`config.mk`:
```
export PLATFORM = ihp-sg13g2
export DESIGN_NAME = add_inverse
export DESIGN_NICKNAME = d
export VERILOG_FILES = /design/src/rtl/add_pkg.sv /design/src/rtl/add_inverse_stage.sv /design/src/rtl/add_inverse.sv
export SDC_FILE = /design/constraint.sdc
export NUM_CORES = 1
export LEC_CHECK = 0
export ABC_AREA = 1
export BUFFER_PORTS_ARGS = -buffer_cell sg13g2_buf_2
export CORE_UTILIZATION = 49
export DETAILED_ROUTE_END_ITERATION = 6
export PLACE_DENSITY = 0.81
export SYNTH_ARGS = -nofsm -noshare
export SYNTH_HDL_FRONTEND = slang
export SYNTH_SLANG_ARGS = --single-unit
```
`constraint.sdc`:
```
create_clock -name clk -period 0.95 [get_ports clk]
set_input_delay 0.0475 -clock clk [delete_from_list [all_inputs] [get_ports clk]]
set_output_delay 0.0475 -clock clk [all_outputs]
set_load 0.05 [all_outputs]
```
`src/rtl/add_pkg.sv`:
```
// Shared types and the operand-recovery function for the adder inverse checker.
package add_pkg;

    localparam int unsigned OP_W   = 4;
    localparam int unsigned SUM_W  = 5;
    localparam int unsigned DIFF_W = 6;
    localparam int unsigned OP_MAX = (1 << OP_W) - 1;

    // Observed adder transaction: result plus the known operand.
    typedef struct packed {
        logic [SUM_W-1:0] sum;
        logic [OP_W-1:0]  a;
    } add_req_t;

    // Recovered operand and consistency flag.
    typedef struct packed {
        logic [OP_W-1:0] b;
        logic            err;
    } add_rsp_t;

    // b = (sum - a) mod 16; err when no 4-bit b can produce sum from a.
    function automatic add_rsp_t add_recover(input logic [SUM_W-1:0] sum,
                                             input logic [OP_W-1:0]  a);
        logic [DIFF_W-1:0] diff;
        add_rsp_t          rsp;
        diff    = DIFF_W'({1'b0, sum}) - DIFF_W'({2'b00, a});
        rsp.b   = diff[OP_W-1:0];
        rsp.err = (sum < SUM_W'(a)) || (diff[SUM_W-1:0] > SUM_W'(OP_MAX));
        return rsp;
    endfunction

endpackage

```
`src/rtl/add_inverse_stage.sv`:
```
// One valid/ready register slice; ready looks only at local state and downstream ready.
module add_inverse_stage #(
    parameter type T = logic
) (
    input  logic clk,
    input  logic rst,
    input  logic i_valid,
    output logic o_ready,
    input  T     i_data,
    output logic o_valid,
    input  logic i_ready,
    output T     o_data
);

    logic r_valid;
    T     r_data;

    // Accept when empty or when the held item leaves this cycle.
    assign o_ready = !r_valid || i_ready;
    assign o_valid = r_valid;
    assign o_data  = r_data;

    // Load on input transfer, drain when downstream takes the item with nothing new.
    always_ff @(posedge clk) begin
        if (rst) begin
            r_valid <= 1'b0;
            r_data  <= '0;
        end else if (i_valid && o_ready) begin
            r_valid <= 1'b1;
            r_data  <= i_data;
        end else if (i_ready) begin
            r_valid <= 1'b0;
        end
    end

endmodule

```
`src/rtl/add_inverse.sv`:
```
// Two-stage pipelined inverse of the 4-bit adder with transaction/error counters.
module add_inverse
    import add_pkg::*;
#(
    parameter int unsigned CNT_W = 8
) (
    input  logic               clk,
    input  logic               rst,
    input  logic               in_valid,
    output logic               in_ready,
    input  logic [SUM_W-1:0]   in_sum,
    input  logic [OP_W-1:0]    in_a,
    output logic               out_valid,
    input  logic               out_ready,
    output logic [OP_W-1:0]    out_b,
    output logic               out_err,
    output logic [CNT_W-1:0]   txn_cnt,
    output logic [CNT_W-1:0]   err_cnt
);

    add_req_t         w_in_req;
    add_req_t         w_s1_req;
    add_rsp_t         w_s1_rsp;
    add_rsp_t         w_s2_rsp;
    logic             w_s1_valid;
    logic             w_s2_free;
    logic             w_out_fire;
    logic [CNT_W-1:0] r_txn_cnt;
    logic [CNT_W-1:0] r_err_cnt;

    assign w_in_req.sum = in_sum;
    assign w_in_req.a   = in_a;

    // S1: captured request.
    add_inverse_stage #(.T(add_req_t)) u_s1 (
        .clk     (clk),
        .rst     (rst),
        .i_valid (in_valid),
        .o_ready (in_ready),
        .i_data  (w_in_req),
        .o_valid (w_s1_valid),
        .i_ready (w_s2_free),
        .o_data  (w_s1_req)
    );

    // Recovery arithmetic between the stages.
    assign w_s1_rsp = add_recover(w_s1_req.sum, w_s1_req.a);

    // S2: registered result presented downstream.
    add_inverse_stage #(.T(add_rsp_t)) u_s2 (
        .clk     (clk),
        .rst     (rst),
        .i_valid (w_s1_valid),
        .o_ready (w_s2_free),
        .i_data  (w_s1_rsp),
        .o_valid (out_valid),
        .i_ready (out_ready),
        .o_data  (w_s2_rsp)
    );

    assign out_b      = w_s2_rsp.b;
    assign out_err    = w_s2_rsp.err;
    assign w_out_fire = out_valid && out_ready;

    // Delivered-result counters: txn wraps, err saturates at all-ones.
    always_ff @(posedge clk) begin
        if (rst) begin
            r_txn_cnt <= '0;
            r_err_cnt <= '0;
        end else if (w_out_fire) begin
            r_txn_cnt <= r_txn_cnt + CNT_W'(1);
            if (out_err && (r_err_cnt != {CNT_W{1'b1}})) begin
                r_err_cnt <= r_err_cnt + CNT_W'(1);
            end
        end
    end

    assign txn_cnt = r_txn_cnt;
    assign err_cnt = r_err_cnt;

endmodule

```
After elaboration in Yosys (flattened, before gate mapping)
Index checks and enable logic that the tools add are counted.
- reductions and logical operators: 12
- eq/ne operators: 1
- muxes and demuxes: 4
- add/sub/neg operators: 3
- magnitude comparators: 2
- operator list (operator ; number):
    $add 8x1->8 const B ; 2
    $ne 8x8->1 const B ; 1
    $gt 5x4->1 const B ; 1
    $lt 5x4->1 ; 1
    $sub 5x4->5 ; 1
    $logic_and 1x1->1 ; 4
    $mux 1 ; 4
    $reduce_bool 2->1 ; 2
    $logic_or 1x1->1 ; 3
    $logic_not 1->1 ; 2
    $reduce_and 2->1 ; 1
- output and inout bits: 23
- flip-flop bits (word level): 32

Depth between registers and ports, before layout
Gate-level depths: netlist of the first run.
- depth after elaboration: 5
- gate-level depth with buffers: 10
- depth with buffers taken out: 10

By module
A second synthesis of the first run with hierarchy kept.
- cell total of the unflattened synthesis: 216
- area total of the unflattened synthesis: 3160.6 µm²
- modules (own cells, without submodules) (module ; cells each ; area an instance (µm²) ; times used):
    add_inverse ; 116 ; 1671.0 ; 1
    add_inverse_stage at u_s1 ; 63 ; 941.7 ; 1
    add_inverse_stage at u_s2 ; 37 ; 547.9 ; 1

Worst setup path after synthesis of the first run
No wires, ideal clock.
- path type: reg2reg
- start: register u_s2.r_valid (netlist: u_s2.o_valid)
- end: register u_s1.r_valid (netlist: u_s1.o_valid)
- stages on the path, launching flop included: 5
- arrival: 1354 ps
- buffers on the path: 1
- period minus slack after synthesis: 1486 ps
- setup slack: -536 ps
- cell sequence: dfrbpq_1 nand3_1 nand2_1 buf_2 a21oi_1
- word-level cells in the longest chain between the ends: 5
- elaborated cells between the ends (all ways): 6
- classes of those cells: mux: 1; reduce/logical: 5
- ends and longest elaborated chain (what ; RTL line ; text):
    start, declared ; add_inverse_stage.sv:15 ; logic r_valid;
    start signal, assigned ; add_inverse_stage.sv:26 ; r_valid <= 1'b0;
    start signal, assigned ; add_inverse_stage.sv:29 ; r_valid <= 1'b1;
    start signal, assigned ; add_inverse_stage.sv:32 ; r_valid <= 1'b0;
    $logic_not 1->1 * ; add_inverse_stage.sv:19 ; assign o_ready = !r_valid || i_ready;
    $logic_or 1x1->1 * (2 in a row) ; add_inverse_stage.sv:19 ;
    named net in_ready ; add_inverse.sv:10 ; output logic in_ready,
    $logic_and 1x1->1 * ; add_inverse_stage.sv:28 ; end else if (i_valid && o_ready) begin
    $mux 1 or $reduce_bool 2->1 (tied branches) ; - ;
    end signal, assigned ; add_inverse_stage.sv:26 ;
    end signal, assigned ; add_inverse_stage.sv:29 ;
    end signal, assigned ; add_inverse_stage.sv:32 ;
    end, declared ; add_inverse_stage.sv:15 ;
Mark *: on every way through the listed nets, which the timed path passes. The rest lies on a longest branch.
A chain may end at the register's enable or synchronous reset.

Final worst setup path of the first run
- start: register r_err_cnt[1] (netlist: err_cnt[1])
- end: register r_err_cnt[5] (netlist: err_cnt[5])
- word-level cells in the longest chain between the ends: 3
- elaborated cells between the ends (all ways): 4
- classes of those cells: add/sub: 1; eq/ne: 1; reduce/logical: 2
- ends and longest elaborated chain (what ; RTL line ; text):
    start, declared ; add_inverse.sv:29 ; logic [CNT_W-1:0] r_err_cnt;
    start signal, assigned ; add_inverse.sv:73 ; r_err_cnt <= r_err_cnt + CNT_W'(1);
    parallel branches: the longest is 3 deep, another holds $add 8x1->8 ; - ;
Several ways; the timed one is not identified.

==> results of run 1 <==
## worst max path at each step
stage                         endpoint  depth (start not counted)          from
after floorplan           u_s1.o_valid                          4  u_s2.o_valid
after global placement      err_cnt[3]                          8    err_cnt[2]
after detailed placement    err_cnt[3]                          8    err_cnt[2]
after CTS                   err_cnt[3]                          8    err_cnt[2]
after global routing        err_cnt[3]                          8    err_cnt[1]
final                       err_cnt[5]                          8    err_cnt[1]
## routing by layer
| metal | track usage | wire (um) | vias up |
|---|---|---|---|
| Metal1 | - | - | 790 |
| Metal4 | 0 | 61 | 2 |
| Metal5 | 0 | 5 | - |
| Metal3 | 0.0892 | 1970 | 10 |
| Metal2 | 0.159 | 2990 | 575 |
## registers in the layout, summed over array words and instances, names as in the netlist
| signal | flops |
|---|---|
| u_s2.o_valid | 1 |
| txn_cnt | 8 |
| err_cnt | 8 |
| u_s1.o_valid | 1 |
| u_s2.o_data | 5 |
| u_s1.o_data | 9 |
## logic make-up (layout without fill, tap and decap cells)
logic type / Yosys count / in the layout / synth area share
AO/OA/AOI/OAI: 37 / 37 / 0.125
XOR/XNOR: 6 / 6 / 0.0308
buffers and inverters: 30 / 116 / 0.0629
flip-flops: 32 / 32 / 0.555
other: 1 / 32 / 0.00257
AND/OR/NAND/NOR: 71 / 71 / 0.225
## power by group
group          switching [uW]  internal (uW)
combinational             152           94.5
clock                     329            428
sequential               17.8           1880
total                     499           2400
## final cells by class
cell class	count	area (sq um)	share of cell area
sequential	32	1580	0.401
multi-input combinational	114	1120	0.283
timing repair buffer	74	666	0.169
tie	32	232	0.0589
clock buffer	16	181	0.0460
inverter	26	165	0.0419
## worst reg2reg max path, delay by kind of cell, from the launching register on
| kind | cells | stage delay [ns] |
|---|---|---|
| buffers and inverters | 1 | 0.10 |
| AO/OA/AOI/OAI | 2 | 0.21 |
| flip-flops | 1 | 0.19 |
| AND/OR/NAND/NOR | 5 | 0.40 |
## timing repair
action | CTS | global route
gates resized for setup | 7 | 14
setup buffers | 7 | 12
endpoints found under the hold margin | 3 | 0
setup endpoints to repair | 8 | 20
hold buffers | 1 | 0
pin swaps | 4 | 5
## layout by cell type (no fill, tap or decap)
master and n:
xnor2_1 6, dlygate4sd3_1 1, nand2b_2 1, nor3_1 7, nor3_2 5, nand2_2 12
buf_1 38, nor2_2 4, tiehi 32, nor2b_1 3, dfrbpq_2 8, a21oi_1 19
nor2_1 14, nand2_1 16, buf_2 39, buf_8 3, inv_2 4, nand2b_1 1
a21oi_2 3, o21ai_1 14, inv_4 3, a221oi_1 1, and2_1 2, inv_1 19
buf_4 9, dfrbpq_1 24, nor2b_2 3, nand3_1 3
## per-stage QoR
step | total power (uW) | TNS [ns] | util | setup slack, ns
4_1_cts | 2900 | -0.162 | 0.706 | -0.0393
3_3_place_gp | 2140 | 0 | 0.655 | 0.0159
2_1_floorplan | 2070 | -3.75 | - | -0.306
5_1_grt | 3030 | -1.10 | 0.728 | -0.161
3_5_place_dp | 2140 | -0.157 | 0.655 | -0.0366
6_report | 2900 | -0.369 | 0.728 | -0.0664
==> impl_metrics.py, run 1 <==
metrics = {
    "worst_setup_path": {
        "reg2reg_from": "err_cnt[1]",
        "crit_required_ns": 1.05,
        "cp_num_buf_inv": 1,
        "rr_worst_depth": 8,
        "cp-start-kind": "flip-flop",
        "path_max_fanout": 7,
        "worstPathArrival_ns": 1.12,
        "end_kind": "flip-flop",
        "slowest_stage": "dfrbpq_2",
        "cpPeakStageDelay_ns": 0.19,
        "worstPathCellList": "nand2_2 > nor3_2 > nand2_2 > nor3_2 > a21oi_2 > buf_1 > nand2_1 > a21oi_2",
        "crit_type": "flip-flop to flip-flop",
        "r2r_end": "err_cnt[5]",
        "r2r_setup_slack_ns": -0.07,
        "critPathTopFamily": "simple AND/OR/NAND/NOR gates",
    },
    "floorplan": {
        "io_pins": 36,
        "fp.dieW_um": 111,
        "die-area_sq_um": 12300,
        "std_cell_rows": 19,
        "die_h_um": 111,
        "n_tap_cell": 0,
        "core_area_sq_um": 5410,
        "start_util": 0.522,
    },
    "sta": {
        "hold_viol_final": 0,
        "fin_hold_ws_ns": 0.0294,
        "min_period_over_period": 1.07,
        "slew_violations": 0,
        "slew_headroom": 0.931,
        "drv_fanout": 0,
        "period_needed_ns": 1.02,
        "skew_ns": 0.00685,
        "setup_viol": 7,
        "worstMarginPinSlew_ns": 0.174,
        "setup_ws_ns": -0.0664,
        "fmaxAchievable_ghz": 0.984,
        "rsz0062_at_grt": "yes",
    },
    "synth": {
        "seq_area_frac_synth": 0.555,
        "avgSynthCellArea_sq_um": 16.0,
        "synth_top_area_frac": 0.555,
        "synth_area_leader_cell": "dfrbpq_1",
        "netlist_area_sq_um": 2830,
        "ys_warn_count": 1,
        "synthFlopType": "dfrbpq_1",
        "syn_inst": 177,
        "synth-seq-cells": 32,
        "ys_types": 23,
        "synth_commonest_cells": "dfrbpq_1, inv_1, nand2_1",
        "yosysMostFrequentCell": "dfrbpq_1",
        "yosys-top-cells-area": "dfrbpq_1, a21oi_1, nand2_1",
    },
    "clock_network": {
        "clk_pin_slew_ns": 0.04,
        "clock-sinks": 32,
        "numCtsBuffers": 9,
        "clkLatencyLatePin_ns": 0.22,
        "cts_buffer_depth": 2,
        "cts_tree": "done",
        "htree_num_levels": 3,
        "clock-root-buffer": "buf_4",
    },
    "route": {
        "drc_errors": 0,
        "wl_per_cell_um": 17.1,
        "dr.pass1.iters": 4,
        "drtAntennaViolNets": 0,
        "num_vias": 1377,
        "drt_iter0_drc": 58,
        "vias_per_cell": 4.68,
        "finalWirelength_mm": 5.03,
    },
    "global_routing": {
        "grt_use_total": 0.0597,
        "grt_pass1_wl_mm": 8.01,
        "antenna_found_initial": 0,
        "grt_pass1_vias": 1376,
        "grt_remaining_overflow": 0,
        "grt_max_degree": 9,
    },
    "cells_and_area": {
        "n_fill_cell": 269,
        "nNetsFinal": 302,
        "fin_area_sq_um": 3940,
        "drive_gt1_frac": 0.320,
        "diodes": 0,
        "fin_cells": 294,
        "syn2layout_area_growth_pct": 39.5,
    },
    "run_status": {
        "status": "finished, violations left",
        "failed_checks": "setup timing",
    },
    "placed_design": {
        "dpl_cell_area_sq_um": 3540,
        "gp_congestion": 0.477,
        "portBuffers": 35,
        "hpwl_mm": 3.75,
        "dp.cells": 260,
    },
    "pwr": {
        "power.density_nw_per_um2": 736,
        "irDropWorstVdd_mv": 3.51,
        "leakage_uw": 0.112,
    },
    "worst_hold_path": {
        "worst_hold_startpoint": "in_a[1]",
        "worst_hold_path_type": "input pin to flip-flop",
        "hold_path_depth": 3,
        "holdPathEnd": "u_s1.o_data[1]",
    },
    "run": {
        "cap_violations": 0,
    },
}
Power figures use the tool's default switching activity.
==> inputs of run 2 (changes only) <==
- BUFFER_PORTS_ARGS: -buffer_cell sg13g2_buf_2 -> default
- CORE_UTILIZATION: 49 -> 55
- DONT_BUFFER_PORTS: default -> 1
- SKIP_LAST_GASP: default -> 1
==> run 2 against run 1 <==
The flow finishes with violations (hold timing, setup timing). Non-clock buffer count unchanged. Final area increased by 0.64%. Combinational power increased by 5%. Sequential power about the same. Clock-buffer cell count unchanged. Clock skew about the same. Sequential cell count unchanged. Via count increased by 7.7%. Final cell count unchanged. Critical path type unchanged. Largest power group unchanged.
==> impl_metrics.py, run 2 (synthesis results as in run 1) <==
metrics = {
    "pwr": {
        "power.switching_uw": 521,
        "total_power_uw": 2930,
        "irDropWorstVdd_mv": 6.24,
        "p_int_uw": 2410,
        "power.density_nw_per_um2": 739,
        "clkPwrFrac": 0.264,
        "swShare": 0.178,
        "leakage_uw": 0.0799,
        "seq_power_share": 0.648,
        "combPwrFrac": 0.088,
    },
    "sta": {
        "fin_hold_ws_ns": -0.122,
        "setup_ws_ns": -0.0994,
        "rsz0062_at_grt": "yes",
        "skew_ns": 0.00644,
        "period_needed_ns": 1.05,
        "min_period_over_period": 1.10,
        "drv_fanout": 0,
        "worstMarginPinSlew_ns": 0.273,
        "setup_viol": 8,
        "fmaxAchievable_ghz": 0.953,
        "slew_violations": 0,
        "slew_headroom": 0.891,
        "hold_viol_final": 15,
    },
    "worst_setup_path": {
        "slowest_stage": "dfrbpq_2",
        "crit_path_frequent_cell": "nor3_2",
        "crit_start": "err_cnt[3]",
        "crit_type": "flip-flop to flip-flop",
        "cpPeakStageDelay_ns": 0.19,
        "worstPathArrival_ns": 1.15,
        "crit_required_ns": 1.05,
        "worstPathCellList": "inv_2 > nor3_2 > nand2_2 > nor3_2 > a21oi_2 > buf_1 > nor2_2 > nor3_2",
        "cp-start-kind": "flip-flop",
        "end_kind": "flip-flop",
        "rr_worst_depth": 8,
        "reg2reg_from": "err_cnt[3]",
        "r2r_end": "err_cnt[0]",
        "path_max_fanout": 7,
        "crit_path_end": "err_cnt[0]",
        "r2r_setup_slack_ns": -0.1,
    },
    "floorplan": {
        "fp.dieW_um": 107,
        "start_util": 0.585,
        "die-area_sq_um": 11400,
        "core_area_sq_um": 4830,
        "io_pins": 36,
        "std_cell_rows": 18,
        "n_tap_cell": 0,
        "die_h_um": 107,
    },
    "route": {
        "wl_per_cell_um": 19.8,
        "drc_errors": 0,
        "vias_per_cell": 5.04,
        "drt_iter0_drc": 80,
        "drtAntennaViolNets": 0,
        "wl_metal2_mm": 3.64,
        "dr.pass1.iters": 4,
        "route.metal4.wl_um": 202,
        "metal3_length_mm": 1.98,
        "num_vias": 1483,
        "finalWirelength_mm": 5.81,
    },
    "global_routing": {
        "grt_use_total": 0.0737,
        "grt_max_degree": 17,
        "antenna_found_initial": 0,
        "grt_pass1_wl_mm": 8.88,
        "grt_pass1_vias": 1429,
        "grt_remaining_overflow": 0,
    },
    "clock_network": {
        "clkLatencyLatePin_ns": 0.22,
        "cts_tree": "done",
        "cts_hold_buffers": 10,
        "clk_pin_slew_ns": 0.04,
        "cts_buffer_depth": 2,
        "clock-sinks": 32,
        "htree_num_levels": 3,
        "clock-root-buffer": "buf_4",
        "numCtsBuffers": 9,
    },
    "run_status": {
        "failed_checks": "hold timing, setup timing",
        "status": "finished, violations left",
    },
    "cells_and_area": {
        "fin_area_sq_um": 3970,
        "diodes": 0,
        "nNetsFinal": 302,
        "final_util": 0.821,
        "multi_input_area_sq_um": 1140,
        "drive_gt1_frac": 0.231,
        "syn2layout_area_growth_pct": 40.4,
        "final_cell_mix": "buf_1, tiehi, dfrbpq_1",
        "mostFrequentLayoutCell": "buf_1",
        "n_fill_cell": 195,
        "largest_register_ffs": 9,
        "regArea_sq_um": 1580,
    },
    "run": {
        "cap_violations": 0,
    },
    "worst_hold_path": {
        "worst_hold_path_type": "input pin to flip-flop",
    },
    "placed_design": {
        "dpl_cell_area_sq_um": 3340,
        "portBuffers": 0,
        "hpwl_mm": 4.03,
        "gp_congestion": 0.501,
    },
}
[run 2: how the worst min path moves through the flow]
stage	startpoint	slack, ns	to	cells after the start
finish	rst	-0.12	txn_cnt[7]	1
global route	rst	-0.14	txn_cnt[7]	1
CTS	rst	-0.13	u_s2.o_valid	1
detailed placement	rst	0.11	txn_cnt[7]	1
global placement	rst	0.11	txn_cnt[7]	1
floorplan	out_ready	0.18	txn_cnt[0]	2
[run 2: worst max-delay path: cells and delay by family (launching register included)]
| kind | cells | cell delay (ns) |
|---|---|---|
| buffers and inverters | 2 | 0.16 |
| flip-flops | 1 | 0.19 |
| AND/OR/NAND/NOR | 5 | 0.41 |
| AO/OA/AOI/OAI | 1 | 0.17 |
[run 2: layout make-up]
cell class              count  area share
flip-flops and latches     32       0.399
multi-input cells         114       0.289
repair buffers             74       0.167
tie cells                  32      0.0585
clock buffers              16      0.0457
inverters                  26      0.0407
[run 2: power by group through the flow]
stage	logic [uW]	clock network, uW	registers, uW
detailed placement	199	0	1920
finish	258	773	1900
floorplan	121	0	1950
global placement	187	0	1920
CTS	235	782	1900
global route	283	841	1900
[run 2: timing repair]
item / in CTS / in global routing
hold endpoints to repair: 27 / 15
endpoints found under the setup margin: 8 / 22
resized for setup: 9 / 18
setup buffers: 10 / 18
pin swaps: 2 / 11
[run 2: layer usage]
metal   global-route usage  up-vias  share of wire
Metal5                   0        -              0
Metal1                   -      789              -
Metal3              0.0929       40           0.34
Metal2               0.218      654           0.63
Metal4                   0        0          0.035
[run 2: through the flow]
stage	TNS (ns)	setup slack, ns	cells
final	-0.440	-0.0994	294
after global placement	0	0.0195	241
after global routing	-1.49	-0.179	294
after CTS	-0.124	-0.0297	277
after floorplan	-3.75	-0.306	208
after detailed placement	-0.241	-0.0586	241
==> inputs of run 3 (changes only) <==
- PLACE_DENSITY: 0.81 -> 0.8
- SYNTH_HIERARCHICAL: default -> 1
==> run 3 against run 2 <==
The run ends with setup timing unresolved. Critical path type unchanged. Sequential share of layout area shrank 3.4 points. Non-clock buffer count did not move. Sequential power is essentially flat. Clock skew grew 0.00057 ns.
==> impl_metrics.py, run 3 <==
metrics = {
    "cells_and_area": {
        "mostFrequentLayoutCell": "buf_1",
        "nNetsFinal": 340,
        "n_fill_cell": 215,
        "syn2layout_area_growth_pct": 37.0,
        "final_util": 0.800,
        "largest_register_ffs": 9,
        "final_cell_mix": "buf_1, tiehi, inv_1, nand3_1, dfrbpq_1",
        "drive_gt1_frac": 0.169,
        "diodes": 0,
    },
    "sta": {
        "finalSetupTns_ns": -1.13,
        "fmaxAchievable_ghz": 0.950,
        "worstMarginPinSlew_ns": 0.274,
        "rsz0062_at_grt": "yes",
        "drv_fanout": 0,
        "setup_viol": 17,
        "period_needed_ns": 1.05,
        "skew_ns": 0.00702,
        "min_period_over_period": 1.11,
        "slew_violations": 0,
        "slew_headroom": 0.891,
        "setup_ws_ns": -0.103,
        "hold_viol_final": 0,
    },
    "route": {
        "dr.pass1.iters": 4,
        "wl_metal2_mm": 3.42,
        "finalWirelength_mm": 6.14,
        "drc_errors": 0,
        "drtAntennaViolNets": 0,
        "drt_iter0_drc": 112,
        "metal3_length_mm": 2.49,
        "route.metal4.wl_um": 235,
        "wl_per_cell_um": 18.6,
        "vias_per_cell": 4.99,
        "num_vias": 1651,
    },
    "global_routing": {
        "grt_max_degree": 15,
        "grt_pass1_wl_mm": 9.60,
        "grtUsagemetal2": 0.192,
        "grt_remaining_overflow": 0,
        "grt_pass1_vias": 1587,
        "antenna_found_initial": 0,
        "gr-max-usage-layer": "Metal2",
        "use_metal4": 0,
        "grt_util_metal3": 0.104,
        "grt_use_total": 0.0712,
    },
    "pwr": {
        "leakage_uw": 0.0982,
        "irDropWorstVdd_mv": 5.92,
        "combPwrFrac": 0.110,
        "clkPwrFrac": 0.252,
        "power.switching_uw": 533,
        "p_int_uw": 2460,
        "swShare": 0.178,
        "seq_power_share": 0.638,
        "power.density_nw_per_um2": 690,
    },
    "synth": {
        "yosysMostFrequentCell": "dfrbpq_1",
        "synth-seq-cells": 32,
        "synth_commonest_cells": "dfrbpq_1, inv_1, nand2_1",
        "syn_inst": 216,
        "synth_top_area_frac": 0.496,
        "yosys-top-cells-area": "dfrbpq_1, nand3_1, nand2_1",
        "ys_types": 22,
        "avgSynthCellArea_sq_um": 14.6,
        "seq_area_frac_synth": 0.496,
        "synth_area_leader_cell": "dfrbpq_1",
        "ys_warn_count": 5,
        "synthFlopType": "dfrbpq_1",
        "netlist_area_sq_um": 3160,
    },
    "worst_hold_path": {
        "worst_hold_path_type": "input pin to flip-flop",
    },
    "floorplan": {
        "std_cell_rows": 19,
        "die_h_um": 111,
        "n_tap_cell": 0,
        "start_util": 0.584,
        "core_area_sq_um": 5410,
        "die-area_sq_um": 12300,
        "fp.dieW_um": 111,
        "io_pins": 36,
    },
    "clock_network": {
        "clk_pin_slew_ns": 0.04,
        "clock-root-buffer": "buf_4",
        "clock-sinks": 32,
        "cts_tree": "done",
        "numCtsBuffers": 9,
        "htree_num_levels": 3,
        "cts_buffer_depth": 2,
        "clkLatencyLatePin_ns": 0.22,
    },
    "placed_design": {
        "hpwl_mm": 3.97,
        "portBuffers": 0,
        "gp_congestion": 0.478,
    },
    "run_status": {
        "status": "finished, violations left",
        "failed_checks": "setup timing",
    },
    "worst_setup_path": {
        "crit_required_ns": 1.04,
        "path_max_fanout": 3,
        "end_kind": "flip-flop",
        "cp-start-kind": "flip-flop",
        "crit_type": "flip-flop to flip-flop",
        "r2r_setup_slack_ns": -0.10,
        "worstPathArrival_ns": 1.14,
    },
    "run": {
        "cap_violations": 0,
    },
}
[run 3: what timing repair did]
item / 4_1_cts / 5_1_grt
endpoints found under the setup margin: 12 / 25
gates resized for setup: 7 / 20
setup buffers: 11 / 14
pin swaps: 7 / 10
hold endpoints to repair: 23 / 0
hold buffers: 10 / 0
[run 3: area by class of cell]
type | count | area [sq um] | share of cell area
tie | 32 | 232 | 0.0536
sequential | 32 | 1580 | 0.365
multi-input combinational | 146 | 1390 | 0.322
inverter | 32 | 192 | 0.0444
clock buffer | 15 | 174 | 0.0402
timing repair buffer | 74 | 755 | 0.174
[run 3: kinds of logic after synthesis]
| family | synth area share |
|---|---|
| buffers and inverters | 0.0712 |
| other | 0.00689 |
| and+or+nand+nor | 0.336 |
| DFF | 0.496 |
| AOI/OAI and AO/OA | 0.0350 |
| xor gates and xnor gates | 0.0551 |
[run 3: power groups by stage]
stage | combinational (uW) | clock [uW] | sequential [uW]
floorplan | 180 | 0 | 1960
global placement | 254 | 0 | 1920
detailed placement | 259 | 0 | 1920
CTS | 303 | 768 | 1900
global route | 362 | 843 | 1910
finish | 330 | 753 | 1910
[run 3: through the flow]
stage	total power (uW)	std cells	setup WS [ns]	hold WS, ns	cell area, sq um
after CTS	2970	317	-0.0713	0.00300	4110
after global routing	3110	331	-0.190	-0.00234	4330
after floorplan	2140	245	-0.146	0.100	3400
final	2990	331	-0.103	0.0165	4330
after detailed placement	2180	281	-0.0627	0.110	3660
after global placement	2170	281	-0.0433	0.108	3660
[run 3: worst paths after layout]
path | start | to | cells past startpoint
max | err_cnt[2] | err_cnt[7] | 7
min | in_valid | u_s1/o_data[5] | 3
max reg2reg | err_cnt[2] | err_cnt[7] | 7
min reg2reg | txn_cnt[7] | txn_cnt[7] | 2
[run 3: worst max-delay path, stage by stage (launching register included)]
cell      delay (ns)
dfrbpq_2        0.19
nand3_1         0.13
nor3_2          0.12
buf_2           0.11
nand3_1         0.11
buf_1           0.11
nand2b_1        0.09
a21oi_1         0.06
[run 3: layer usage]
layer   share of wire  vias to the layer above
Metal1              -                      896
Metal2           0.56                      719
Metal3           0.40                       36
Metal4          0.038                        0
Metal5              0                        -
